This run uses the IHP SG13G2 PDK with a modified .lib file. The gates' delay, capacitance and power values were changed, so the results differ from those of the original IHP SG13G2. The other PDK files (.lef, .gds, wire RC) are unchanged.

<file path="src/rtl/instr_decd_pkg.sv">
// Shared types and constants for the instruction sequencer and decoder.
package instr_decd_pkg;

   localparam int unsigned INSTR_L = 64;
   localparam logic [INSTR_L-1:0] NOP = '0;

   typedef enum logic [1:0] {IDLE, RUN, DRAIN, DONE} seq_state_t;

endpackage

</file>
<file path="src/rtl/seq_prefetch_fifo.sv">
// Synchronous prefetch FIFO; head is registered storage, no write-through bypass.
module seq_prefetch_fifo #(
   parameter int unsigned WIDTH = 64,
   parameter int unsigned DEPTH = 4
) (
   input  logic                   clk,
   input  logic                   rst,
   input  logic                   i_push,
   input  logic                   i_pop,
   input  logic [WIDTH-1:0]       i_wdata,
   output logic [WIDTH-1:0]       o_rdata,
   output logic                   o_empty,
   output logic                   o_full,
   output logic [$clog2(DEPTH):0] o_count
);
   localparam int unsigned AW = $clog2(DEPTH);

   logic [WIDTH-1:0] r_mem [DEPTH];
   logic [AW-1:0]    r_rd_ptr;
   logic [AW-1:0]    r_wr_ptr;
   logic [AW:0]      r_count;
   logic             w_push;
   logic             w_pop;

   assign o_empty = (r_count == '0);
   assign o_full  = (r_count == (AW+1)'(DEPTH));
   assign o_count = r_count;
   assign o_rdata = r_mem[r_rd_ptr];

   // A push into a full FIFO is only accepted when the head leaves in the same cycle.
   assign w_pop  = i_pop && !o_empty;
   assign w_push = i_push && (!o_full || w_pop);

   always_ff @(posedge clk) begin
      if (w_push) r_mem[r_wr_ptr] <= i_wdata;
   end

   always_ff @(posedge clk or posedge rst) begin
      if (rst) begin
         r_rd_ptr <= '0;
         r_wr_ptr <= '0;
         r_count  <= '0;
      end else begin
         if (w_push) r_wr_ptr <= r_wr_ptr + AW'(1);
         if (w_pop)  r_rd_ptr <= r_rd_ptr + AW'(1);
         unique case ({w_push, w_pop})
            2'b10:   r_count <= r_count + (AW+1)'(1);
            2'b01:   r_count <= r_count - (AW+1)'(1);
            default: r_count <= r_count;
         endcase
      end
   end

endmodule

</file>
<file path="src/rtl/instr_sequencer.sv">
// Fetches a program into a prefetch FIFO, issues one instruction per enabled
// cycle, drains the datapath pipeline and pulses done.
module instr_sequencer
   import instr_decd_pkg::*;
#(
   parameter int unsigned ADDR_W     = 16,
   parameter int unsigned FIFO_DEPTH = 4,
   parameter int unsigned PIPE_DEPTH = 8
) (
   input  logic               clk,
   input  logic               rst,
   input  logic               i_start,
   input  logic [ADDR_W-1:0]  i_base_addr,
   input  logic [ADDR_W-1:0]  i_n_instr,
   output logic               o_instr_req,
   output logic [ADDR_W-1:0]  o_instr_addr,
   input  logic               i_instr_gnt,
   input  logic               i_instr_rvld,
   input  logic [INSTR_L-1:0] i_instr_rdata,
   input  logic               i_ext_stall,
   output logic               o_pipe_en,
   output logic               o_instr_vld,
   output logic [INSTR_L-1:0] o_instr_out,
   output logic               o_busy,
   output logic               o_done,
   output logic               o_err
);
   localparam int unsigned CW = $clog2(FIFO_DEPTH) + 1;
   localparam int unsigned DW = (PIPE_DEPTH > 1) ? $clog2(PIPE_DEPTH) : 1;

   seq_state_t        r_state;
   seq_state_t        w_state_d;
   logic [ADDR_W-1:0] r_addr;
   logic [ADDR_W-1:0] r_n;
   logic [ADDR_W-1:0] r_fetched;
   logic [ADDR_W-1:0] r_issued;
   logic [CW-1:0]     r_outst;
   logic [DW-1:0]     r_drain;
   logic              r_err;

   logic               w_start_acc;
   logic               w_gnt_acc;
   logic               w_push;
   logic               w_pop;
   logic               w_straggler;
   logic               w_credit_ok;
   logic               w_fifo_empty;
   logic               w_fifo_full;
   logic [CW-1:0]      w_fifo_count;
   logic [INSTR_L-1:0] w_head;

   seq_prefetch_fifo #(
      .WIDTH (INSTR_L),
      .DEPTH (FIFO_DEPTH)
   ) u_fifo (
      .clk     (clk),
      .rst     (rst),
      .i_push  (w_push),
      .i_pop   (w_pop),
      .i_wdata (i_instr_rdata),
      .o_rdata (w_head),
      .o_empty (w_fifo_empty),
      .o_full  (w_fifo_full),
      .o_count (w_fifo_count)
   );

   // Every fetch in flight owns a FIFO slot, so responses can never overflow it.
   assign w_credit_ok = !w_fifo_full &&
                        (({1'b0, r_outst} + {1'b0, w_fifo_count}) < (CW+1)'(FIFO_DEPTH));
   assign o_instr_req  = (r_state == RUN) && (r_fetched < r_n) && w_credit_ok;
   assign o_instr_addr = r_addr;
   assign w_start_acc  = (r_state == IDLE) && i_start;
   assign w_gnt_acc    = o_instr_req && i_instr_gnt;
   assign w_straggler  = i_instr_rvld && (r_outst == '0);
   assign w_push       = i_instr_rvld && !w_straggler;
   assign o_busy       = (r_state != IDLE);
   assign o_done       = (r_state == DONE);
   assign o_err        = r_err;

   always_ff @(posedge clk or posedge rst) begin
      if (rst) r_state <= IDLE;
      else     r_state <= w_state_d;
   end

   always_comb begin
      w_state_d   = r_state;
      w_pop       = 1'b0;
      o_pipe_en   = 1'b0;
      o_instr_vld = 1'b0;
      o_instr_out = NOP;
      unique case (r_state)
         IDLE: begin
            if (i_start) w_state_d = (i_n_instr == '0) ? DONE : RUN;
         end
         RUN: begin
            if (!w_fifo_empty && !i_ext_stall) begin
               w_pop       = 1'b1;
               o_pipe_en   = 1'b1;
               o_instr_vld = 1'b1;
               o_instr_out = w_head;
               if (r_issued + ADDR_W'(1) == r_n) w_state_d = DRAIN;
            end
         end
         DRAIN: begin
            o_pipe_en = !i_ext_stall;
            if (!i_ext_stall && (r_drain == DW'(PIPE_DEPTH - 1))) w_state_d = DONE;
         end
         DONE:    w_state_d = IDLE;
         default: w_state_d = IDLE;
      endcase
   end

   always_ff @(posedge clk or posedge rst) begin
      if (rst) begin
         r_addr    <= '0;
         r_n       <= '0;
         r_fetched <= '0;
         r_issued  <= '0;
         r_drain   <= '0;
         r_outst   <= '0;
         r_err     <= 1'b0;
      end else begin
         if (w_start_acc) begin
            r_addr    <= i_base_addr;
            r_n       <= i_n_instr;
            r_fetched <= '0;
            r_issued  <= '0;
            r_drain   <= '0;
         end else begin
            if (w_gnt_acc) begin
               r_addr    <= r_addr + ADDR_W'(1);
               r_fetched <= r_fetched + ADDR_W'(1);
            end
            if (w_pop) r_issued <= r_issued + ADDR_W'(1);
            if ((r_state == DRAIN) && o_pipe_en) r_drain <= r_drain + DW'(1);
         end
         if (w_gnt_acc && !w_push)      r_outst <= r_outst + CW'(1);
         else if (!w_gnt_acc && w_push) r_outst <= r_outst - CW'(1);
         r_err <= w_start_acc ? 1'b0 : (r_err | w_straggler);
      end
   end

endmodule

</file>
<file path="config.mk">
export PLATFORM = ihp-sg13g2
export DESIGN_NAME = instr_sequencer
export DESIGN_NICKNAME = d
export VERILOG_FILES = /design/src/rtl/instr_decd_pkg.sv /design/src/rtl/seq_prefetch_fifo.sv /design/src/rtl/instr_sequencer.sv
export SDC_FILE = /design/constraint.sdc
export NUM_CORES = 1
export LEC_CHECK = 0
export CAP_MARGIN = 20
export CORE_MARGIN = 22
export CORE_UTILIZATION = 56
export DETAILED_ROUTE_END_ITERATION = 16
export DONT_BUFFER_PORTS = 1
export GPL_ROUTABILITY_DRIVEN = 1
export LIB_FILES = /design/modified/sg13g2_stdcell_typ_1p20V_25C.lib
export MAX_ROUTING_LAYER = Metal4
export PLACE_DENSITY = 0.78
export SYNTH_ARGS = -nofsm -noshare
export SYNTH_HDL_FRONTEND = slang
export SYNTH_HIERARCHICAL = 1
export SYNTH_SLANG_ARGS = --single-unit
</file>
<file path="constraint.sdc">
create_clock -name clk -period 1 [get_ports clk]
set_input_delay 0 -clock clk [delete_from_list [all_inputs] [get_ports clk]]
set_output_delay 0 -clock clk [all_outputs]
set_load 0.01 [all_outputs]
</file>
<file path="ihp-sg13g2_excerpts/config.mk">
# Excerpt of ihp-sg13g2/config.mk
# The design's config.mk overrides what is set with ?=.
export DONT_USE_CELLS += \
sg13g2_lgcp_1 \
sg13g2_sighold \
sg13g2_slgcp_1 \
sg13g2_dfrbp_2
export CORE_MARGIN ?= 17.5
export PLACE_DENSITY ?= 0.65
export MIN_ROUTING_LAYER    ?= Metal2
export MAX_ROUTING_LAYER    ?= Metal5
</file>
<file path="ihp-sg13g2_excerpts/tech.lef">
# Excerpt of ihp-sg13g2/lef/sg13g2_tech.lef
LAYER Metal1
  TYPE ROUTING ;
  DIRECTION HORIZONTAL ;
  PITCH 0.42 ;
  WIDTH 0.16 ;
END Metal1
LAYER Metal2
  TYPE ROUTING ;
  DIRECTION VERTICAL ;
  PITCH 0.48 ;
  WIDTH 0.20 ;
END Metal2
LAYER Metal3
  TYPE ROUTING ;
  DIRECTION HORIZONTAL ;
  PITCH 0.42 ;
  WIDTH 0.20 ;
END Metal3
LAYER Metal4
  TYPE ROUTING ;
  DIRECTION VERTICAL ;
  PITCH 0.48 ;
  WIDTH 0.20 ;
END Metal4
LAYER Metal5
  TYPE ROUTING ;
  DIRECTION HORIZONTAL ;
  PITCH 0.42 ;
  WIDTH 0.20 ;
END Metal5
# Excerpt of ihp-sg13g2/lef/sg13g2_stdcell.lef
SITE CoreSite
  CLASS CORE ;
  SIZE 0.48 BY 3.78 ;
END CoreSite
</file>
<file path="ihp-sg13g2_excerpts/setRC.tcl">
# Excerpt of ihp-sg13g2/setRC.tcl
# kohm/um and pF/um, for estimates until the routed wires are extracted.
set_layer_rc -layer Metal2 -resistance 2.53519E-03 -capacitance 1.69121E-04
set_layer_rc -layer Metal3 -resistance 1.54329E-03 -capacitance 1.82832E-04
set_layer_rc -layer Metal4 -resistance 6.31424E-04 -capacitance 1.66454E-04
set_layer_rc -layer Metal5 -resistance 6.84051E-04 -capacitance 8.57431E-05
set_wire_rc -signal -resistance 2.07259E-03 -capacitance 1.73072E-04
set_wire_rc -clock -resistance 2.48603E-03 -capacitance 1.44812E-04
</file>
<file path="ihp-sg13g2_excerpts/modified/cells.lib">
/* Modified .lib (not the original IHP SG13G2 values) */
/* An excerpt, not the whole library; the values are the modified ones that the flow read. Cells:
   for some kinds of gate, the type with the most instances after synthesis of the first run. It
   also covers part of the worst setup path after synthesis of the first run. Delay tables are given
   for some arcs of that path, cut to the rows and columns near its slews and loads. Of an arc's
   conditions, only those that set its delay on the path are kept. Further tables are examples, with
   their first few index points only. Everything else is left out. */
/* /design/modified/sg13g2_stdcell_typ_1p20V_25C.lib (modified) */
library (sg13g2_stdcell_typ_1p20V_25C) {
  delay_model : table_lookup;
  capacitive_load_unit (1,pf);
  leakage_power_unit : "1pW";
  time_unit : "1ns";
  voltage_unit : "1V";
  nom_voltage : 1.2;
  power_lut_template (POWER_7x7ds1) {
    variable_1 : input_transition_time;
    variable_2 : total_output_net_capacitance;
  }
  lu_table_template (TIMING_DELAY_7x7ds1) {
    variable_1 : input_net_transition;
    variable_2 : total_output_net_capacitance;
  }
  power_lut_template (passive_POWER_7x1ds1) {
    variable_1 : input_transition_time;
  }
  cell (sg13g2_a21oi_1) {
    area : 9.072;
    cell_leakage_power : 136.228;
    pin (Y) {
      direction : "output";
      function : "!((A1*A2)+B1)";
      timing () {
        related_pin : "A1";
        timing_sense : negative_unate;
        timing_type : combinational;
        cell_rise (TIMING_DELAY_7x7ds1) {
          index_1 ("0.0186, 0.0966");
          index_2 ("0.001, 0.0234, 0.039");
          values ( \
            "0.0267388, 0.101861, 0.15318", \
            "0.0414092, 0.120362, 0.171923" \
          );
        }
      }
    }
    pin (A1) {
      direction : "input";
      capacitance : 0.00250155;
    }
    pin (A2) {
      direction : "input";
      capacitance : 0.00253108;
    }
    pin (B1) {
      direction : "input";
      capacitance : 0.00238898;
    }
  }
  cell (sg13g2_and2_1) {
    area : 9.072;
    cell_leakage_power : 126.601;
    pin (X) {
      direction : "output";
      function : "(A*B)";
      internal_power () {
        related_pin : "B";
        rise_power (POWER_7x7ds1) {
          index_1 ("0.0186, 0.0966");
          index_2 ("0.001, 0.0234");
          values ( \
            "0.0109659, 0.0115307", \
            "0.0106199, 0.0111255" \
          );
        }
      }
    }
    pin (A) {
      direction : "input";
      capacitance : 0.00223745;
    }
    pin (B) {
      direction : "input";
      capacitance : 0.00223179;
    }
  }
  cell (sg13g2_and4_1) {
    area : 14.5152;
    pin (X) {
      direction : "output";
      function : "(A*B*C*D)";
      timing () {
        related_pin : "D";
        timing_sense : positive_unate;
        timing_type : combinational;
        cell_rise (TIMING_DELAY_7x7ds1) {
          index_1 ("0.0186, 0.0966, 0.174");
          index_2 ("0.001, 0.0234");
          values ( \
            "0.122909, 0.195813", \
            "0.147505, 0.220746", \
            "0.165569, 0.239731" \
          );
        }
      }
    }
    pin (A) {
      direction : "input";
      capacitance : 0.0020854;
    }
    pin (B) {
      direction : "input";
      capacitance : 0.0021963;
    }
    pin (C) {
      direction : "input";
      capacitance : 0.00219225;
    }
    pin (D) {
      direction : "input";
      capacitance : 0.00219925;
    }
  }
  cell (sg13g2_buf_1) {
    area : 7.2576;
    cell_leakage_power : 97.079;
    pin (X) {
      direction : "output";
      function : "A";
    }
    pin (A) {
      direction : "input";
      capacitance : 0.00235393;
    }
  }
  cell (sg13g2_buf_2) {
    area : 9.072;
    pin (X) {
      direction : "output";
      function : "A";
      timing () {
        related_pin : "A";
        timing_sense : positive_unate;
        timing_type : combinational;
        cell_fall (TIMING_DELAY_7x7ds1) {
          index_1 ("0.0186, 0.0966");
          index_2 ("0.001, 0.0468");
          values ( \
            "0.0305239, 0.061284", \
            "0.0486644, 0.0800745" \
          );
        }
      }
    }
    pin (A) {
      direction : "input";
      capacitance : 0.00272403;
    }
  }
  cell (sg13g2_dfrbpq_1) {
    area : 48.9888;
    cell_leakage_power : 520.726;
    pin (Q) {
      direction : "output";
      function : "IQ";
      timing () {
        related_pin : "CLK";
        timing_sense : non_unate;
        timing_type : rising_edge;
        cell_rise (TIMING_DELAY_7x7ds1) {
          index_1 ("0.0186, 0.0966");
          index_2 ("0.001, 0.0234");
          values ( \
            "0.121923, 0.172814", \
            "0.151229, 0.202568" \
          );
        }
      }
    }
    pin (CLK) {
      direction : "input";
      capacitance : 0.00285277;
      internal_power () {
        rise_power (passive_POWER_7x1ds1) {
          index_1 ("0.0186, 0.0966");
          values ( \
            "0.0123724, 0.0119398" \
          );
        }
      }
    }
    pin (D) {
      direction : "input";
      capacitance : 0.00146221;
    }
    pin (RESET_B) {
      direction : "input";
      capacitance : 0.00523926;
    }
    ff (IQ,IQN) {
      clear : "RESET_B'";
      clocked_on : "CLK";
      next_state : "D";
    }
  }
  cell (sg13g2_inv_1) {
    area : 5.4432;
    cell_leakage_power : 80.0141;
    pin (Y) {
      direction : "output";
      function : "!(A)";
      timing () {
        related_pin : "A";
        timing_sense : negative_unate;
        timing_type : combinational;
        cell_rise (TIMING_DELAY_7x7ds1) {
          index_1 ("0.0186, 0.0966");
          index_2 ("0.001, 0.0234");
          values ( \
            "0.0158348, 0.0653706", \
            "0.0306717, 0.0980818" \
          );
        }
      }
    }
    pin (A) {
      direction : "input";
      capacitance : 0.00329757;
    }
  }
  cell (sg13g2_mux2_1) {
    area : 18.144;
    cell_leakage_power : 317.777;
    pin (X) {
      direction : "output";
      function : "(!S*A0)+(S*A1)";
      timing () {
        related_pin : "S";
        timing_sense : negative_unate;
        timing_type : combinational;
        when : "(A0 * !A1)";
        cell_fall (TIMING_DELAY_7x7ds1) {
          index_1 ("0.0186, 0.0966");
          index_2 ("0.001, 0.0234");
          values ( \
            "0.0970249, 0.143279", \
            "0.120394, 0.166598" \
          );
        }
      }
      internal_power () {
        related_pin : "S";
        rise_power (POWER_7x7ds1) {
          index_1 ("0.0186, 0.0966");
          index_2 ("0.001, 0.0234");
          values ( \
            "0.00835063, 0.00870078", \
            "0.0082666, 0.00859899" \
          );
        }
      }
    }
    pin (A0) {
      direction : "input";
      capacitance : 0.00236347;
    }
    pin (A1) {
      direction : "input";
      capacitance : 0.00245192;
    }
    pin (S) {
      direction : "input";
      capacitance : 0.00429276;
    }
  }
  cell (sg13g2_nand2_1) {
    area : 7.2576;
    cell_leakage_power : 103.182;
    pin (Y) {
      direction : "output";
      function : "!(A*B)";
    }
    pin (A) {
      direction : "input";
      capacitance : 0.00219331;
    }
    pin (B) {
      direction : "input";
      capacitance : 0.00226337;
    }
  }
  cell (sg13g2_nand4_1) {
    area : 10.8864;
    pin (Y) {
      direction : "output";
      function : "!(A*B*C*D)";
      timing () {
        related_pin : "C";
        timing_sense : negative_unate;
        timing_type : combinational;
        cell_fall (TIMING_DELAY_7x7ds1) {
          index_1 ("0.0186, 0.0966");
          index_2 ("0.001, 0.0234, 0.039");
          values ( \
            "0.0467219, 0.151697, 0.223976", \
            "0.0618556, 0.16939, 0.241915" \
          );
        }
      }
    }
    pin (A) {
      direction : "input";
      capacitance : 0.00218198;
    }
    pin (B) {
      direction : "input";
      capacitance : 0.00228786;
    }
    pin (C) {
      direction : "input";
      capacitance : 0.00230209;
    }
    pin (D) {
      direction : "input";
      capacitance : 0.0022795;
    }
  }
  cell (sg13g2_nor2_1) {
    area : 7.2576;
    cell_leakage_power : 86.2404;
    pin (Y) {
      direction : "output";
      function : "!(A+B)";
    }
    pin (A) {
      direction : "input";
      capacitance : 0.00249336;
    }
    pin (B) {
      direction : "input";
      capacitance : 0.00239363;
    }
  }
  cell (sg13g2_nor2_2) {
    area : 10.8864;
    pin (Y) {
      direction : "output";
      function : "!(A+B)";
      timing () {
        related_pin : "B";
        timing_sense : negative_unate;
        timing_type : combinational;
        cell_rise (TIMING_DELAY_7x7ds1) {
          index_1 ("0.0186, 0.0966");
          index_2 ("0.001, 0.0234");
          values ( \
            "0.0245381, 0.0784606", \
            "0.0407521, 0.105261" \
          );
        }
      }
    }
    pin (A) {
      direction : "input";
      capacitance : 0.00475872;
    }
    pin (B) {
      direction : "input";
      capacitance : 0.00459554;
    }
  }
  cell (sg13g2_o21ai_1) {
    area : 9.072;
    cell_leakage_power : 145.636;
    pin (Y) {
      direction : "output";
      function : "!((A1+A2)*B1)";
      timing () {
        related_pin : "A2";
        timing_sense : negative_unate;
        timing_type : combinational;
        cell_rise (TIMING_DELAY_7x7ds1) {
          index_1 ("0.0186, 0.0966");
          index_2 ("0.001, 0.0234");
          values ( \
            "0.0502961, 0.186073", \
            "0.0755918, 0.216713" \
          );
        }
      }
    }
    pin (A1) {
      direction : "input";
      capacitance : 0.00276467;
    }
    pin (A2) {
      direction : "input";
      capacitance : 0.00273929;
    }
    pin (B1) {
      direction : "input";
      capacitance : 0.0026319;
    }
  }
  cell (sg13g2_or3_1) {
    area : 12.7008;
    cell_leakage_power : 92.6615;
    pin (X) {
      direction : "output";
      function : "(A+B+C)";
      timing () {
        related_pin : "A";
        timing_sense : positive_unate;
        timing_type : combinational;
        cell_rise (TIMING_DELAY_7x7ds1) {
          index_1 ("0.0186, 0.0966");
          index_2 ("0.001, 0.0234, 0.039");
          values ( \
            "0.0329238, 0.0674205, 0.0897126", \
            "0.0537754, 0.0884733, 0.110745" \
          );
        }
      }
    }
    pin (A) {
      direction : "input";
      capacitance : 0.00217915;
    }
    pin (B) {
      direction : "input";
      capacitance : 0.00212321;
    }
    pin (C) {
      direction : "input";
      capacitance : 0.00201859;
    }
  }
  cell (sg13g2_tiehi) {
    area : 7.2576;
    cell_leakage_power : 70.26;
    pin (L_HI) {
      direction : "output";
      function : "1";
    }
  }
  cell (sg13g2_xnor2_1) {
    area : 14.5152;
    cell_leakage_power : 235.668;
    pin (Y) {
      direction : "output";
      function : "!(A^B)";
      timing () {
        related_pin : "A";
        timing_sense : non_unate;
        timing_type : combinational;
        cell_rise (TIMING_DELAY_7x7ds1) {
          index_1 ("0.0186, 0.0966, 0.174");
          index_2 ("0.001, 0.0234, 0.039");
          values ( \
            "0.0304618, 0.104392, 0.154754", \
            "0.0458852, 0.122406, 0.172972", \
            "0.0554664, 0.137966, 0.188968" \
          );
        }
      }
    }
    pin (A) {
      direction : "input";
      capacitance : 0.00652128;
    }
    pin (B) {
      direction : "input";
      capacitance : 0.00590244;
    }
  }
}
</file>
(results with the modified .lib)
# Word level (Yosys, flattened, before mapping)
# Memories as Yosys holds them, arrays and structs flattened.
# Index checks and enable logic that the tools add are counted.
dict set report word_totals {
  regBits 80
  ram_bits 256
  out_inout_bits 86
  elab_cells 95
  memories 1
}
# memory depth word_bits rd rd_clocked_by_memory_dff write_ports line
set memory_table {}
lappend memory_table {u_fifo.r_mem 4 64 1 0 1 seq_prefetch_fifo.sv:18} ;# logic [WIDTH-1:0] r_mem [DEPTH];
dict set report op_classes {
  n_addsub 11
  magnitude_cmp 2
  n_eq_ne 12
  mux 25
  n_bitwise 1
  reduce_logical 32
}
# operator count
set ops {}
lappend ops {{2-to-1 mux 64 bit} 2}
lappend ops {{2-to-1 mux 16 bit} 6}
lappend ops {{adder 16 x 1 -> 16 bit, second input constant} 3}
lappend ops {{== test 16 bit} 1}
lappend ops {{zero test 16 bit} 1}
lappend ops {{less-than comparator 16 bit} 1}
lappend ops {{logical AND 1 bit} 14}
lappend ops {{2-to-1 mux 3 bit} 4}
lappend ops {{nonzero test 2 bit} 6}
lappend ops {{2-to-1 mux 2 bit} 5}
lappend ops {{adder 3 x 1 -> 3 bit, second input constant} 3}
lappend ops {{one-hot mux 2 bit (4 select lines)} 1}
lappend ops {{== test 2 bit, second input constant} 3}
lappend ops {{== test 3 bit, second input constant} 2}
lappend ops {{zero test 1 bit} 6}
lappend ops {{zero test 3 bit} 2}
lappend ops {{one-hot mux 3 bit (2 select lines)} 1}
lappend ops {{subtractor 3 x 1 -> 3 bit, second input constant} 2}
lappend ops {{2-to-1 mux 1 bit} 5}
lappend ops {{adder 2 x 1 -> 2 bit, second input constant} 2}
lappend ops {{adder 3 x 3 -> 4 bit} 1}
lappend ops {{== test 2 x 1 -> 1 bit, second input constant} 2}
lappend ops {{less-than comparator 4 x 3 -> 1 bit, second input constant} 1}
lappend ops {{inequality test 2 x 1 -> 1 bit, second input constant} 2}
lappend ops {{other kinds (6)} 7}

# Depth between registers and ports, before layout
# Gate-level depths: netlist of the first run.
dict set report depth {
  word_depth 10
  depth_mapped 12
  depth_no_buf 8
}

# Modules after synthesis
# The synthesis of the first run kept the hierarchy.
# mod instances cells_per_inst area_per_inst_um2 seq_area_each_um2
set modules_own_cells {}
lappend modules_own_cells {seq_prefetch_fifo 1 671 21720.2 12884.1}
lappend modules_own_cells {instr_sequencer 1 617 9019.0 3576.2}

# Worst setup path after synthesis of the first run
# OpenSTA, ideal clock, no wires.
dict set report synth_timing {
  path_type {register -> register}
  from {register r_issued[5]}
  to {register r_state[1]}
  setup_ps 98
  t_arrival_ps 946
  required_time_ps 902
  slack_ps -44
  path_stages_with_launch 12
  n_path_buf 3
  cell_sequence {dfrbpq_1 buf_4 nand4_1 buf_2 nor2_2 and3_1 and4_1 buf_1 mux2_1 nor4_1 nand4_1 o21ai_1}
}
dict set report synth_between {
  elab_chain_cells 4
}
# element line
set synth_rtl {}
lappend synth_rtl {{start, declared} instr_sequencer.sv:36} ;# logic [ADDR_W-1:0] r_issued;
lappend synth_rtl {{start signal, assigned} instr_sequencer.sv:134} ;# if (w_pop) r_issued <= r_issued + ADDR_W'(1);
lappend synth_rtl {{adder 16 x 1 -> 16 bit} instr_sequencer.sv:101} ;# if (r_issued + ADDR_W'(1) == r_n) w_state_d = DRAIN;
lappend synth_rtl {{== test 16 bit} instr_sequencer.sv:101}
lappend synth_rtl {{inequality test 2 x 1 -> 1 bit (no line)} -}
lappend synth_rtl {{AND reduction 4 bit (no line)} -}
lappend synth_rtl {{end signal, assigned} instr_sequencer.sv:82} ;# else r_state <= w_state_d;
lappend synth_rtl {{end, declared} instr_sequencer.sv:31} ;# seq_state_t r_state;
# No other way between the ends.
# A chain may end at the register's enable or synchronous reset.

# Final worst setup path of the first run
dict set report layout_timing {
  from {register r_n[7]}
  to {register r_addr[3] (netlist: o_instr_addr[3])}
}
dict set report layout_between {
  elab_chain_cells 5
}
# element line
set layout_rtl {}
lappend layout_rtl {{start, declared} instr_sequencer.sv:34} ;# logic [ADDR_W-1:0] r_n;
lappend layout_rtl {{start signal, assigned} instr_sequencer.sv:125} ;# r_n <= i_n_instr;
lappend layout_rtl {{less-than comparator 16 bit} instr_sequencer.sv:70} ;# assign o_instr_req = (r_state == RUN) && (r_fetched < r_n) && w_credit_ok;
lappend layout_rtl {{logical AND 1 bit (2 in a row)} instr_sequencer.sv:70}
lappend layout_rtl {{logical AND 1 bit} instr_sequencer.sv:73} ;# assign w_gnt_acc = o_instr_req && i_instr_gnt;
lappend layout_rtl {{nonzero test 2 bit (no line)} -}
lappend layout_rtl {{end signal, assigned} instr_sequencer.sv:124} ;# r_addr <= i_base_addr;
lappend layout_rtl {{end signal, assigned} instr_sequencer.sv:131} ;# r_addr <= r_addr + ADDR_W'(1);
lappend layout_rtl {{end, declared} instr_sequencer.sv:33} ;# logic [ADDR_W-1:0] r_addr;
# No other way between the ends.

# The excerpt's cells in the synthesized netlist of the first run
# lib_cell count total_area_um2
set synth_cells_by_type {}
lappend synth_cells_by_type {dfrbpq_1 336 16460.2}
lappend synth_cells_by_type {mux2_1 273 4953.3}
lappend synth_cells_by_type {and2_1 77 698.5}
lappend synth_cells_by_type {o21ai_1 58 526.2}
lappend synth_cells_by_type {buf_1 44 319.3}
lappend synth_cells_by_type {nor2_1 42 304.8}
lappend synth_cells_by_type {nand2_1 41 297.6}
lappend synth_cells_by_type {inv_1 31 168.7}
lappend synth_cells_by_type {a21oi_1 29 263.1}
lappend synth_cells_by_type {xnor2_1 22 319.3}
lappend synth_cells_by_type {nand4_1 20 217.7}
lappend synth_cells_by_type {buf_2 14 127.0}
lappend synth_cells_by_type {or3_1 8 101.6}
lappend synth_cells_by_type {and4_1 7 101.6}
lappend synth_cells_by_type {nor2_2 1 10.9}
lappend synth_cells_by_type {tiehi 1 7.3}
lappend synth_cells_by_type {{other types (24)} 284 5862.0}
lappend synth_cells_by_type {total 1288 30739.2}

# Worst setup path after synthesis of the first run, arc by arc
# OpenSTA, ideal clock, no wires.
dict set report synth_path_start {
  path_type {register -> register}
  launch_clk_at_ns 0.0000
}
# lib_cell arc edge_in_out input_slew_ns fanout output_load_pF cell_delay_ns out_arrival_ns
set synth_path_arcs {}
lappend synth_path_arcs {dfrbpq_1 {CLK -> Q} {rise -> rise} 0.0000 1 0.0040 0.1218 0.1218}
lappend synth_path_arcs {buf_4 {A -> X} {rise -> rise} 0.0224 8 0.0197 0.0441 0.1659}
lappend synth_path_arcs {nand4_1 {C -> Y} {rise -> fall} 0.0185 1 0.0027 0.0546 0.2204}
lappend synth_path_arcs {buf_2 {A -> X} {fall -> fall} 0.0431 3 0.0138 0.0449 0.2653}
lappend synth_path_arcs {nor2_2 {B -> Y} {fall -> rise} 0.0175 7 0.0187 0.0668 0.3321}
lappend synth_path_arcs {and3_1 {C -> X} {rise -> rise} 0.0743 2 0.0046 0.1196 0.4518}
lappend synth_path_arcs {and4_1 {D -> X} {rise -> rise} 0.0342 1 0.0024 0.1323 0.5841}
lappend synth_path_arcs {buf_1 {A -> X} {rise -> rise} 0.0323 4 0.0118 0.0436 0.6277}
lappend synth_path_arcs {mux2_1 {S -> X} {rise -> fall} 0.0290 1 0.0022 0.1027 0.7304}
lappend synth_path_arcs {nor4_1 {D -> Y} {fall -> rise} 0.0232 1 0.0024 0.0705 0.8010}
lappend synth_path_arcs {nand4_1 {D -> Y} {rise -> fall} 0.0820 2 0.0049 0.0798 0.8808}
lappend synth_path_arcs {o21ai_1 {A2 -> Y} {fall -> rise} 0.0563 1 0.0014 0.0653 0.9460}
dict set report synth_path_end {
  t_arrival_ns 0.9460
  required_time_ns 0.9023
  slack_ns -0.0437
}

(results with the modified .lib)
==> results.yml, run 1 <==
run_status:
  outcome: "finished, violations left"
  failing_checks: "negative setup slack"
floorplan:
  starting_utilization_of_the_core_area_pct: 57.03
  floorplan.die.width_um: 278.3
  floorplan.die.height_um: 278.3
  i_o_pin_count: 188
  fp.dieArea_um2: 77450
  std_cell_rows: 61
  tap-cell-count: 0
  placeableCoreArea_um2: 53900
yosys:
  yosys.area.top_type_share_pct: 53.55
  ys_seq_area_share_pct: 53.55
  yosys.cell_count.top_type: "sg13g2_dfrbpq_1"
  post_synth_inst_count: 1288
  ys_top_cells_by_count: "sg13g2_dfrbpq_1, sg13g2_mux2_1, sg13g2_and2_1, sg13g2_mux4_1, sg13g2_o21ai_1"
  netlist_area_um2: 30740
  netlist-cell-type-count: 40
  synth_ff_type: "sg13g2_dfrbpq_1"
  synth.avg_cell_area_um2: 23.87
  synthTopCellsByArea: "sg13g2_dfrbpq_1, sg13g2_mux2_1, sg13g2_mux4_1, sg13g2_buf_16, sg13g2_and2_1"
  synth.ff_latch_count: 336
  synth_largest_area_cell: "sg13g2_dfrbpq_1"
  number_of_warnings_printed_during_yosys_synthesis: 4
sta:
  final_hold_violations: 0
  timing.clock.skew_ns: 0.006043
  fmax_mhz: 933.6
  fanout_violations: 0
  timing.final.crit_share_pct: 107.1
  endpoints_failing_setup: 30
  fin_setup_tns_ns: -1.118
  hold_slack_ns: 0.03797
  rsz0062_at_grt: "yes"
  final-max-slew-violation-count: 0
  finalWorstPathRequiredPeriod_ns: 1.071
  worst_slew_pin_slew_ns: 0.2271
  max_slew_margin_pct: 90.94
  timing.final.ws_setup_ns: -0.07108
critical_path:
  r2r.worst_path.cells: 14
  cpPeakStageDelay_ns: 0.14
  type_of_the_worst_setup_path: "reg2reg"
  timing.critical_path.cells: "nand2b_1 > nand4_1 > buf_2 > nor4_2 > nor4_2 > a221oi_1 > buf_2 > buf_2 > buf_2 > buf_8 > buf_16 > nand4_1 > xor2_1 > o21ai_1"
  worstSetupStartpointType: "flip-flop"
  worst_path_max_delay_cell: "sg13g2_dfrbpq_2"
  setup.reg_to_reg.worst_slack_ns: -0.07
  last_element_of_the_critical_path: "o_instr_addr[3]"
  worst_setup_path_end_kind: "flip-flop"
  worst_ep_arrival_time_ns: 1.12
  crit_required_ns: 1.05
  worst_r2r_startpoint: "r_n[7]"
  critPathMaxFanout: 8
  worst_setup_path_start: "r_n[7]"
  critical-path-top-cell-by-count: "sg13g2_buf_2"
  reg2reg_to: "o_instr_addr[3]"
detailed_routing:
  wire_length_on_metal3_mm: 24.83
  finalWirelength_mm: 57.33
  drt_pass1_iterations: 5
  drc: 0
  route.detailed.vias_per_inst: 6.183
  wl_per_cell_um: 31.21
  routed-via-count: 11360
  antenna_violating_nets_post_route: 0
  wl_metal2_mm: 30.88
  drt_first_iter_violations: 497
  metal4_wirelength_mm: 1.621
placement:
  gp_congestion: 0.6511
  place_area_um2: 32630
  port_buffers: 0
  place.detailed.instances: 1644
  dpl.hpwl_mm: 41.32
grt:
  grt_start_max_net_pins: 18
  antenna_found_initial: 0
  grt_first_pass_wirelength_mm: 86.79
  globalRouteOverflowTotal: 0
  groute.usage.overall_pct: 13.04
  via_count_of_the_first_global_routing_pass: 11950
cells_and_area:
  final_net_count: 1935
  flow.area_growth_from_synthesis_pct: 21.05
  multiInputGateArea_um2: 12430
  fillCellCount: 2209
  register_area_um2: 16470
  drive_gt1_share_pct: 10.45
  final-instance-count-excl-fill: 1837
  number_of_antenna_cells_inserted: 0
  finish.instance_area_um2: 37210
power:
  p_sw_share_pct: 21.10
  leakage_dissipation_nw: 1566
  p_switching_mw: 13.13
  p_per_area_nw_per_um2: 1672
  vdd_drop_max_uv: 25610
  cell_internal_pwr_mw: 49.09
  design_power_total_mw: 62.22
  power_frac_seq_pct: 52.0
  power_frac_comb_pct: 28.4
  share_clk_of_total_power_pct: 19.6
clocking:
  clock_h_tree_levels: 3
  clock-root-buffer: "sg13g2_buf_8"
  clk_latency_ns: 0.15
  cts_buffers: 51
  clk_pin_slew_ns: 0.01
  clock_tree_from_tritoncts: "built"
  cts.sink_count: 336
  cts_max_path_buffers: 3
worst_hold_path:
  hold_path_class: "in2reg"
run:
  maxCapViolCount: 0
## state kept, by name, indices dropped and copies added (netlist names)
register         flops
u_fifo/r_rd_ptr      2
u_fifo/r_mem       256
r_state              2
r_drain              3
o_err                1
r_issued            16
r_n                 16
r_outst              3
o_instr_addr        16
u_fifo/o_count       3
r_fetched           16
u_fifo/r_wr_ptr      2
## final cells by class
class	instances	share of cell area [%]
clock buffers	57	6.422
inverters	31	0.4584
multi-input cells	822	33.39
flip-flops and latches	336	44.27
tie cells	256	4.993
repair buffers	335	10.47
## repair_timing
item / CTS / global route
pin swaps: 10 / 44
setup buffers: 12 / 23
hold endpoints to repair: 297 / 0
hold buffers: 100 / 0
resized for setup: 20 / 38
endpoints found under the setup margin: 39 / 93
## cell usage in the layout (no fill, tap or decap), types with 30 or more instances in the layout
cell type	instances
sg13g2_dlygate4sd3_1	100
sg13g2_buf_1	149
sg13g2_dfrbpq_1	330
sg13g2_mux2_1	273
sg13g2_inv_1	30
sg13g2_o21ai_1	58
sg13g2_tiehi	256
sg13g2_nand2_1	41
sg13g2_buf_8	30
sg13g2_buf_2	53
sg13g2_buf_16	49
sg13g2_nor2_1	41
sg13g2_and2_1	69
sg13g2_nand3_1	30
sg13g2_mux4_1	64
## power groups by stage
| stage | combinational, mW | sequential (mW) | clock (mW) |
|---|---|---|---|
| 6_report | 17.7 | 32.4 | 12.2 |
| 5_1_grt | 19.1 | 32.9 | 12.7 |
| 4_1_cts | 16.8 | 32.3 | 12.3 |
| 3_5_place_dp | 16.0 | 32.4 | 0 |
| 3_3_place_gp | 15.7 | 32.2 | 0 |
| 2_1_floorplan | 13.5 | 31.6 | 0 |
## worst min-delay path by stage
stage / start / endpoint / depth (start not counted)
after CTS: i_start / r_drain[0] / 3
after global routing: i_ext_stall / r_drain[1] / 4
final: i_start / r_drain[0] / 3
after global placement: i_ext_stall / o_pipe_en / 1
after detailed placement: i_ext_stall / o_pipe_en / 1
after floorplan: i_ext_stall / o_pipe_en / 1
## metal layers
metal   vias up  track usage (%)  part of all wire (%)
Metal5        -                -                     0
Metal3      285            14.76                    43
Metal2     5285            23.82                    54
Metal4        0          0.08378                   2.8
Metal1     5789                -                     -
## metrics by stage
step | setup slack, ns | util [%]
after global routing | -0.1342 | 69.03
final | -0.07108 | 69.03
after detailed placement | -0.06001 | 60.54
after CTS | -0.02083 | 68.30
after floorplan | 0.002681 | -
after global placement | -0.01245 | 60.54
## cell families after synthesis
family                    count (synthesis)  share of synthesized area [%]
muxes                                   345                          24.57
buffers and inverters                   129                          6.239
and+or+nand+nor                         323                          10.05
xor gates and xnor gates                 44                          2.078
other                                     1                        0.02361
AOI/OAI and AO/OA                       110                          3.493
DFF                                     336                          53.55
## worst max-delay path, delay by kind of cell, from the launching register on
| family | cells | cell delay [ns] |
|---|---|---|
| and+or+nand+nor | 5 | 0.36 |
| buffers and inverters | 6 | 0.25 |
| AOI/OAI and AO/OA | 2 | 0.15 |
| DFF | 1 | 0.14 |
| xor gates and xnor gates | 1 | 0.07 |
Note: power is estimated with default switching activity, not from simulation.
==> run 2: changes to the inputs <==
--- a/config.mk
+++ b/config.mk
@@ -5,15 +5,16 @@
 export SDC_FILE = /design/constraint.sdc
 export NUM_CORES = 1
 export LEC_CHECK = 0
+export ABC_AREA = 1
 export CAP_MARGIN = 20
 export CORE_MARGIN = 22
-export CORE_UTILIZATION = 56
+export CORE_UTILIZATION = 57
 export DETAILED_ROUTE_END_ITERATION = 16
 export DONT_BUFFER_PORTS = 1
 export GPL_ROUTABILITY_DRIVEN = 1
 export LIB_FILES = /design/modified/sg13g2_stdcell_typ_1p20V_25C.lib
 export MAX_ROUTING_LAYER = Metal4
-export PLACE_DENSITY = 0.78
+export PLACE_DENSITY = 0.79
 export SYNTH_ARGS = -nofsm -noshare
 export SYNTH_HDL_FRONTEND = slang
 export SYNTH_HIERARCHICAL = 1
(results with the modified .lib)
==> results.yml, run 2 <==
sta:
  max_slew_margin_pct: 91.89
  endpoints_failing_setup: 3
  timing.final.ws_setup_ns: -0.03286
  timing.clock.skew_ns: 0.006245
  final_hold_violations: 0
  finalWorstPathRequiredPeriod_ns: 1.033
  rsz0062_at_grt: "yes"
  worst_slew_pin_slew_ns: 0.2033
  fanout_violations: 0
  fmax_mhz: 968.2
  timing.final.crit_share_pct: 103.3
  final-max-slew-violation-count: 0
yosys:
  yosys.area.top_type_share_pct: 51.64
  synth.avg_cell_area_um2: 15.16
  synth_largest_area_cell: "sg13g2_dfrbpq_1"
  ys_top_cells_by_count: "sg13g2_o21ai_1, sg13g2_nand2_1, sg13g2_dfrbpq_1, sg13g2_inv_1, sg13g2_a21oi_1"
  post_synth_inst_count: 2103
  synth_ff_type: "sg13g2_dfrbpq_1"
  synthTopCellsByArea: "sg13g2_dfrbpq_1, sg13g2_o21ai_1, sg13g2_nand2_1, sg13g2_inv_1, sg13g2_a21oi_1"
  synth.ff_latch_count: 336
  netlist_area_um2: 31880
  yosys.cell_count.top_type: "sg13g2_o21ai_1"
  ys_seq_area_share_pct: 51.64
  number_of_warnings_printed_during_yosys_synthesis: 4
  netlist-cell-type-count: 33
floorplan:
  floorplan.die.width_um: 280.5
  placeableCoreArea_um2: 55350
  tap-cell-count: 0
  fp.dieArea_um2: 78670
  i_o_pin_count: 188
  std_cell_rows: 62
  floorplan.die.height_um: 280.5
  starting_utilization_of_the_core_area_pct: 57.60
detailed_routing:
  route.detailed.vias_per_inst: 5.700
  drc: 0
  drt_pass1_iterations: 4
  wl_per_cell_um: 23.48
  drt_first_iter_violations: 847
  routed-via-count: 15150
  finalWirelength_mm: 62.39
  antenna_violating_nets_post_route: 0
run_status:
  failing_checks: "negative setup slack"
  outcome: "finished, violations left"
clocking:
  cts_buffers: 51
  clock_tree_from_tritoncts: "built"
  cts_max_path_buffers: 3
  clk_pin_slew_ns: 0.01
  cts.sink_count: 336
  clk_latency_ns: 0.15
  clock_h_tree_levels: 3
  clock-root-buffer: "sg13g2_buf_8"
cells_and_area:
  regMostFlops: "u_fifo/r_mem"
  finalCoreUtilization_pct: 69.34
  layout_commonest_cell: "sg13g2_o21ai_1"
  largest_register_ffs: 256
  drive_gt1_share_pct: 10.99
  layout_common_cells: "sg13g2_o21ai_1, sg13g2_nand2_1, sg13g2_dfrbpq_1"
  final_net_count: 2755
  final-instance-count-excl-fill: 2657
  number_of_antenna_cells_inserted: 0
  flow.area_growth_from_synthesis_pct: 20.39
critical_path:
  worst_ep_arrival_time_ns: 1.09
  crit_required_ns: 1.05
  worstSetupStartpointType: "flip-flop"
  r2r.worst_path.cells: 16
  type_of_the_worst_setup_path: "reg2reg"
  critPathMaxFanout: 4
  worst_setup_path_end_kind: "flip-flop"
worst_hold_path:
  hold_path_class: "in2reg"
  worst_hold_path.num_cells: 3
power:
  vdd_drop_max_uv: 33520
  leakage_dissipation_nw: 1521
  p_per_area_nw_per_um2: 1512
grt:
  globalRouteOverflowTotal: 0
  groute.usage.overall_pct: 13.97
  antenna_found_initial: 0
  grt_start_max_net_pins: 9
  grt_first_pass_wirelength_mm: 96.73
  via_count_of_the_first_global_routing_pass: 15080
placement:
  gp_congestion: 0.6477
  dpl.hpwl_mm: 46.06
  place.detailed.instances: 2464
  port_buffers: 0
run:
  maxCapViolCount: 0
[run 2: worst paths after layout]
kind,startpoint,end,slack (ns)
setup / recovery,r_issued[2],r_state[1],-0.03
setup reg to reg,r_issued[2],r_state[1],-0.03
hold / removal,i_start,r_state[0],0.05
min in group asynchronous,rst,u_fifo/r_rd_ptr[0],0.07
max in group asynchronous,rst,r_n[4],0.49
hold reg to reg,u_fifo/r_mem[1][63],u_fifo/r_mem[1][63],0.21
[run 2: layout make-up]
cell class,instances,area (um2)
clock buffers,57,2390
tie cells,256,1858
inverters,291,1622
multi-input cells,1346,12090
flip-flops and latches,336,16480
fillers,2571,16970
repair buffers,371,3945
[run 2: logic make-up after synthesis]
kind of cell	synth area share, %
compound gates	18.73
xor+xnor	0.7286
buf+inv	10.76
flops	51.64
other cells	0.02277
simple gates	18.13
[run 2: worst max-delay path: stages (launching register included)]
cell and delay (ns):
sg13g2_dfrbpq_2 0.15, sg13g2_nand3_1 0.09, sg13g2_nor2b_2 0.05, sg13g2_nand4_1 0.08
sg13g2_nor2_2 0.05, sg13g2_nand4_1 0.08, sg13g2_nor2b_2 0.07, sg13g2_buf_1 0.04
sg13g2_nand3_1 0.08, sg13g2_nand2_2 0.03, sg13g2_nand2_2 0.03, sg13g2_nand2_2 0.01
sg13g2_nor2b_2 0.07, sg13g2_nand3_1 0.04, sg13g2_nand2_1 0.02, sg13g2_nand2_1 0.03
sg13g2_nand2_1 0.02
[run 2: per-layer routing]
metal	vias up	wire length (um)	global-route usage [%]
Metal1	7883	-	-
Metal2	6770	33180	25.88
Metal3	492	26030	15.31
Metal4	0	3178	0.3705
Metal5	-	0	-
[run 2: metrics by stage]
stage | setup WS, ns | power (mW) | area, um2 | TNS, ns | hold slack (ns)
after floorplan | 0.04320 | 41.56 | 33730 | 0 | 0.06373
after global placement | 0.04857 | 44.29 | 33850 | 0 | 0.06563
after detailed placement | -0.01923 | 45.05 | 33850 | -0.03411 | 0.07175
after CTS | 0.003612 | 57.79 | 37900 | 0 | 0.005162
after global routing | -0.1223 | 60.91 | 38380 | -0.8002 | 0.03018
final | -0.03286 | 58.03 | 38380 | -0.05292 | 0.04901
[run 2: timing repair]
| item | CTS | global route |
|---|---|---|
| hold endpoints to repair | 295 | 3 |
| setup buffers | 3 | 32 |
| gates resized for setup | 4 | 65 |
| pin swaps | 2 | 23 |
| endpoints found under the setup margin | 12 | 123 |
| hold buffers | 100 | 1 |
[run 2: where the power goes]
part	internal (mW)	total (mW)	switching, mW
clock network	8.19	12.2	4.02
registers	29.1	31.0	1.86
logic	6.63	14.8	8.21
total	43.9	58.0	14.1
==> run 3: changes to the inputs <==
--- a/config.mk
+++ b/config.mk
@@ -7,6 +7,7 @@
 export LEC_CHECK = 0
 export ABC_AREA = 1
 export CAP_MARGIN = 20
+export CORE_ASPECT_RATIO = 1.1
 export CORE_MARGIN = 22
 export CORE_UTILIZATION = 57
 export DETAILED_ROUTE_END_ITERATION = 16
@@ -14,7 +15,7 @@
 export GPL_ROUTABILITY_DRIVEN = 1
 export LIB_FILES = /design/modified/sg13g2_stdcell_typ_1p20V_25C.lib
 export MAX_ROUTING_LAYER = Metal4
-export PLACE_DENSITY = 0.79
+export PLACE_DENSITY = 0.83
 export SYNTH_ARGS = -nofsm -noshare
 export SYNTH_HDL_FRONTEND = slang
 export SYNTH_HIERARCHICAL = 1
(results with the modified .lib)
==> results.yml, run 3 (synthesis gave the netlist of run 2 again) <==
run_status:
  outcome: "finished, violations left"
  failing_checks: "negative setup slack"
floorplan:
  placeableCoreArea_um2: 55310
  i_o_pin_count: 188
  floorplan.die.height_um: 292.0
  std_cell_rows: 65
  floorplan.die.width_um: 269.5
  fp.dieArea_um2: 78690
  tap-cell-count: 0
  starting_utilization_of_the_core_area_pct: 57.63
cells_and_area:
  finalCoreUtilization_pct: 69.43
  drive_gt1_share_pct: 10.72
  flow.area_growth_from_synthesis_pct: 20.47
  number_of_antenna_cells_inserted: 0
  layout_common_cells: "sg13g2_o21ai_1, sg13g2_nand2_1, sg13g2_dfrbpq_1"
  final_net_count: 2766
  largest_register_ffs: 256
  multiInputGateArea_um2: 12070
  finish.instance_area_um2: 38400
  fillCellCount: 2422
  regMostFlops: "u_fifo/r_mem"
  layout_commonest_cell: "sg13g2_o21ai_1"
  register_area_um2: 16480
detailed_routing:
  wire_length_on_metal3_mm: 25.92
  drc: 0
  wl_metal2_mm: 35.70
  route.detailed.vias_per_inst: 5.864
  routed-via-count: 15650
  drt_first_iter_violations: 994
  drt_pass1_iterations: 5
  antenna_violating_nets_post_route: 0
  finalWirelength_mm: 65.73
  wl_per_cell_um: 24.64
  metal4_wirelength_mm: 4.110
sta:
  fanout_violations: 0
  max_slew_margin_pct: 90.39
  timing.final.crit_share_pct: 111.8
  timing.clock.skew_ns: 0.005915
  timing.final.ws_setup_ns: -0.1184
  finalWorstPathRequiredPeriod_ns: 1.118
  fmax_mhz: 894.1
  rsz0062_at_grt: "yes"
  endpoints_failing_setup: 8
  final-max-slew-violation-count: 0
  final_hold_violations: 0
  fin_setup_tns_ns: -0.3892
  worst_slew_pin_slew_ns: 0.2410
clocking:
  clock_h_tree_levels: 3
  cts.sink_count: 336
  clk_latency_ns: 0.15
  clock-root-buffer: "sg13g2_buf_8"
  cts_buffers: 51
  clock_tree_from_tritoncts: "built"
  clk_pin_slew_ns: 0.01
  cts_max_path_buffers: 3
power:
  power_frac_seq_pct: 53.2
  p_switching_mw: 14.34
  vdd_drop_max_uv: 53900
  share_clk_of_total_power_pct: 21.0
  design_power_total_mw: 58.28
  cell_internal_pwr_mw: 43.94
  p_per_area_nw_per_um2: 1518
  leakage_dissipation_nw: 1552
  p_sw_share_pct: 24.61
  power_frac_comb_pct: 25.8
critical_path:
  reg2reg_to: "o_instr_addr[15]"
  crit_family: "simple AND/OR/NAND/NOR gates"
  worst_path_max_delay_cell: "sg13g2_dfrbpq_1"
  critPathMaxFanout: 3
  worst_ep_arrival_time_ns: 1.17
  setup.reg_to_reg.worst_slack_ns: -0.12
  critical_path_buf_inv_count: 1
  timing.critical_path.cells: "nand3_1 > nand2b_2 > nor2_2 > nand3_1 > nand2b_2 > nor2_2 > nand2_2 > nor2_2 > nand2_2 > nor2_2 > nand2_2 > nand2_2 > nand3_1 > o21ai_1 > inv_1"
  type_of_the_worst_setup_path: "reg2reg"
  r2r.worst_path.cells: 15
  worst_setup_path_start: "o_instr_addr[0]"
  cpPeakStageDelay_ns: 0.14
  crit_required_ns: 1.05
  worst_r2r_startpoint: "o_instr_addr[0]"
  worst_setup_path_end_kind: "flip-flop"
  worstSetupStartpointType: "flip-flop"
grt:
  grt_start_max_net_pins: 9
  antenna_found_initial: 0
  groute.usage.overall_pct: 14.67
  grt_first_pass_wirelength_mm: 101.4
  via_count_of_the_first_global_routing_pass: 15240
  globalRouteOverflowTotal: 0
worst_hold_path:
  worst_hold_path.num_cells: 4
  worst_min_delay_path_startpoint: "i_instr_gnt"
  hold_path_class: "in2reg"
  worst_hold_path.endpoint: "r_outst[0]"
placement:
  gp_congestion: 0.6674
  place_area_um2: 33890
  dpl.hpwl_mm: 47.07
  port_buffers: 0
run:
  maxCapViolCount: 0
## run 3: changes by cell type in the layout (fill, tap and decap cells not counted), sizes merged
cell	delta
dlygate4sd3	-1
buf	+12
## run 3: worst max path at each step
stage,end,slack (ns),cells after the start
floorplan,o_instr_addr[15],0.04,15
global placement,u_fifo/r_mem[1][7],0.05,15
detailed placement,r_fetched[14],-0.03,13
CTS,r_fetched[14],0.0003,13
global route,o_instr_addr[15],-0.16,15
finish,o_instr_addr[15],-0.12,15
## run 3: per-stage QoR
stage	std cells	hold WS, ns	setup slack (ns)
5_1_grt	2668	0.04029	-0.1557
3_3_place_gp	2470	0.06902	0.04964
3_5_place_dp	2470	0.06998	-0.02692
2_1_floorplan	2358	0.06373	0.04320
4_1_cts	2637	0.01780	0.0002678
6_report	2668	0.04624	-0.1184
## run 3: metal layers
layer	track usage (%)	share of wire, %
Metal5	-	0
Metal4	0.6567	6.3
Metal3	15.01	39
Metal2	28.24	54
## run 3: timing repair
| item | in CTS | in global routing |
|---|---|---|
| gates resized for setup | 10 | 54 |
| pin swaps | 1 | 34 |
| endpoints found under the setup margin | 44 | 224 |
| setup buffers | 10 | 31 |
| endpoints found under the hold margin | 294 | 0 |
| hold buffers | 100 | 0 |
## run 3: final cells by class
cell class,instances,share of cell area (%)
Multi-Input combinational cell,1346,31.44
Tie cell,256,4.838
Inverter,291,4.200
Clock buffer,57,6.222
Sequential cell,336,42.90
Timing Repair Buffer,382,10.40
## run 3: worst reg2reg max path, stage delays in order, from the launching register on
cell and delay, ns:
sg13g2_dfrbpq_1 0.14, sg13g2_nand3_1 0.10, sg13g2_nand2b_2 0.09, sg13g2_nor2_2 0.08, sg13g2_nand3_1 0.07, sg13g2_nand2b_2 0.08, sg13g2_nor2_2 0.05, sg13g2_nand2_2 0.03
sg13g2_nor2_2 0.06, sg13g2_nand2_2 0.04, sg13g2_nor2_2 0.05, sg13g2_nand2_2 0.03, sg13g2_nand2_2 0.02, sg13g2_nand3_1 0.07, sg13g2_o21ai_1 0.09, sg13g2_inv_1 0.03
## run 3: power groups by stage
stage / clock (mW) / sequential [mW] / combinational (mW)
6_report: 12.2 / 31.0 / 15.0
5_1_grt: 12.8 / 31.4 / 16.8
4_1_cts: 12.3 / 31.0 / 14.6
3_5_place_dp: 0 / 31.0 / 14.0
3_3_place_gp: 0 / 30.8 / 13.4
2_1_floorplan: 0 / 30.3 / 11.2
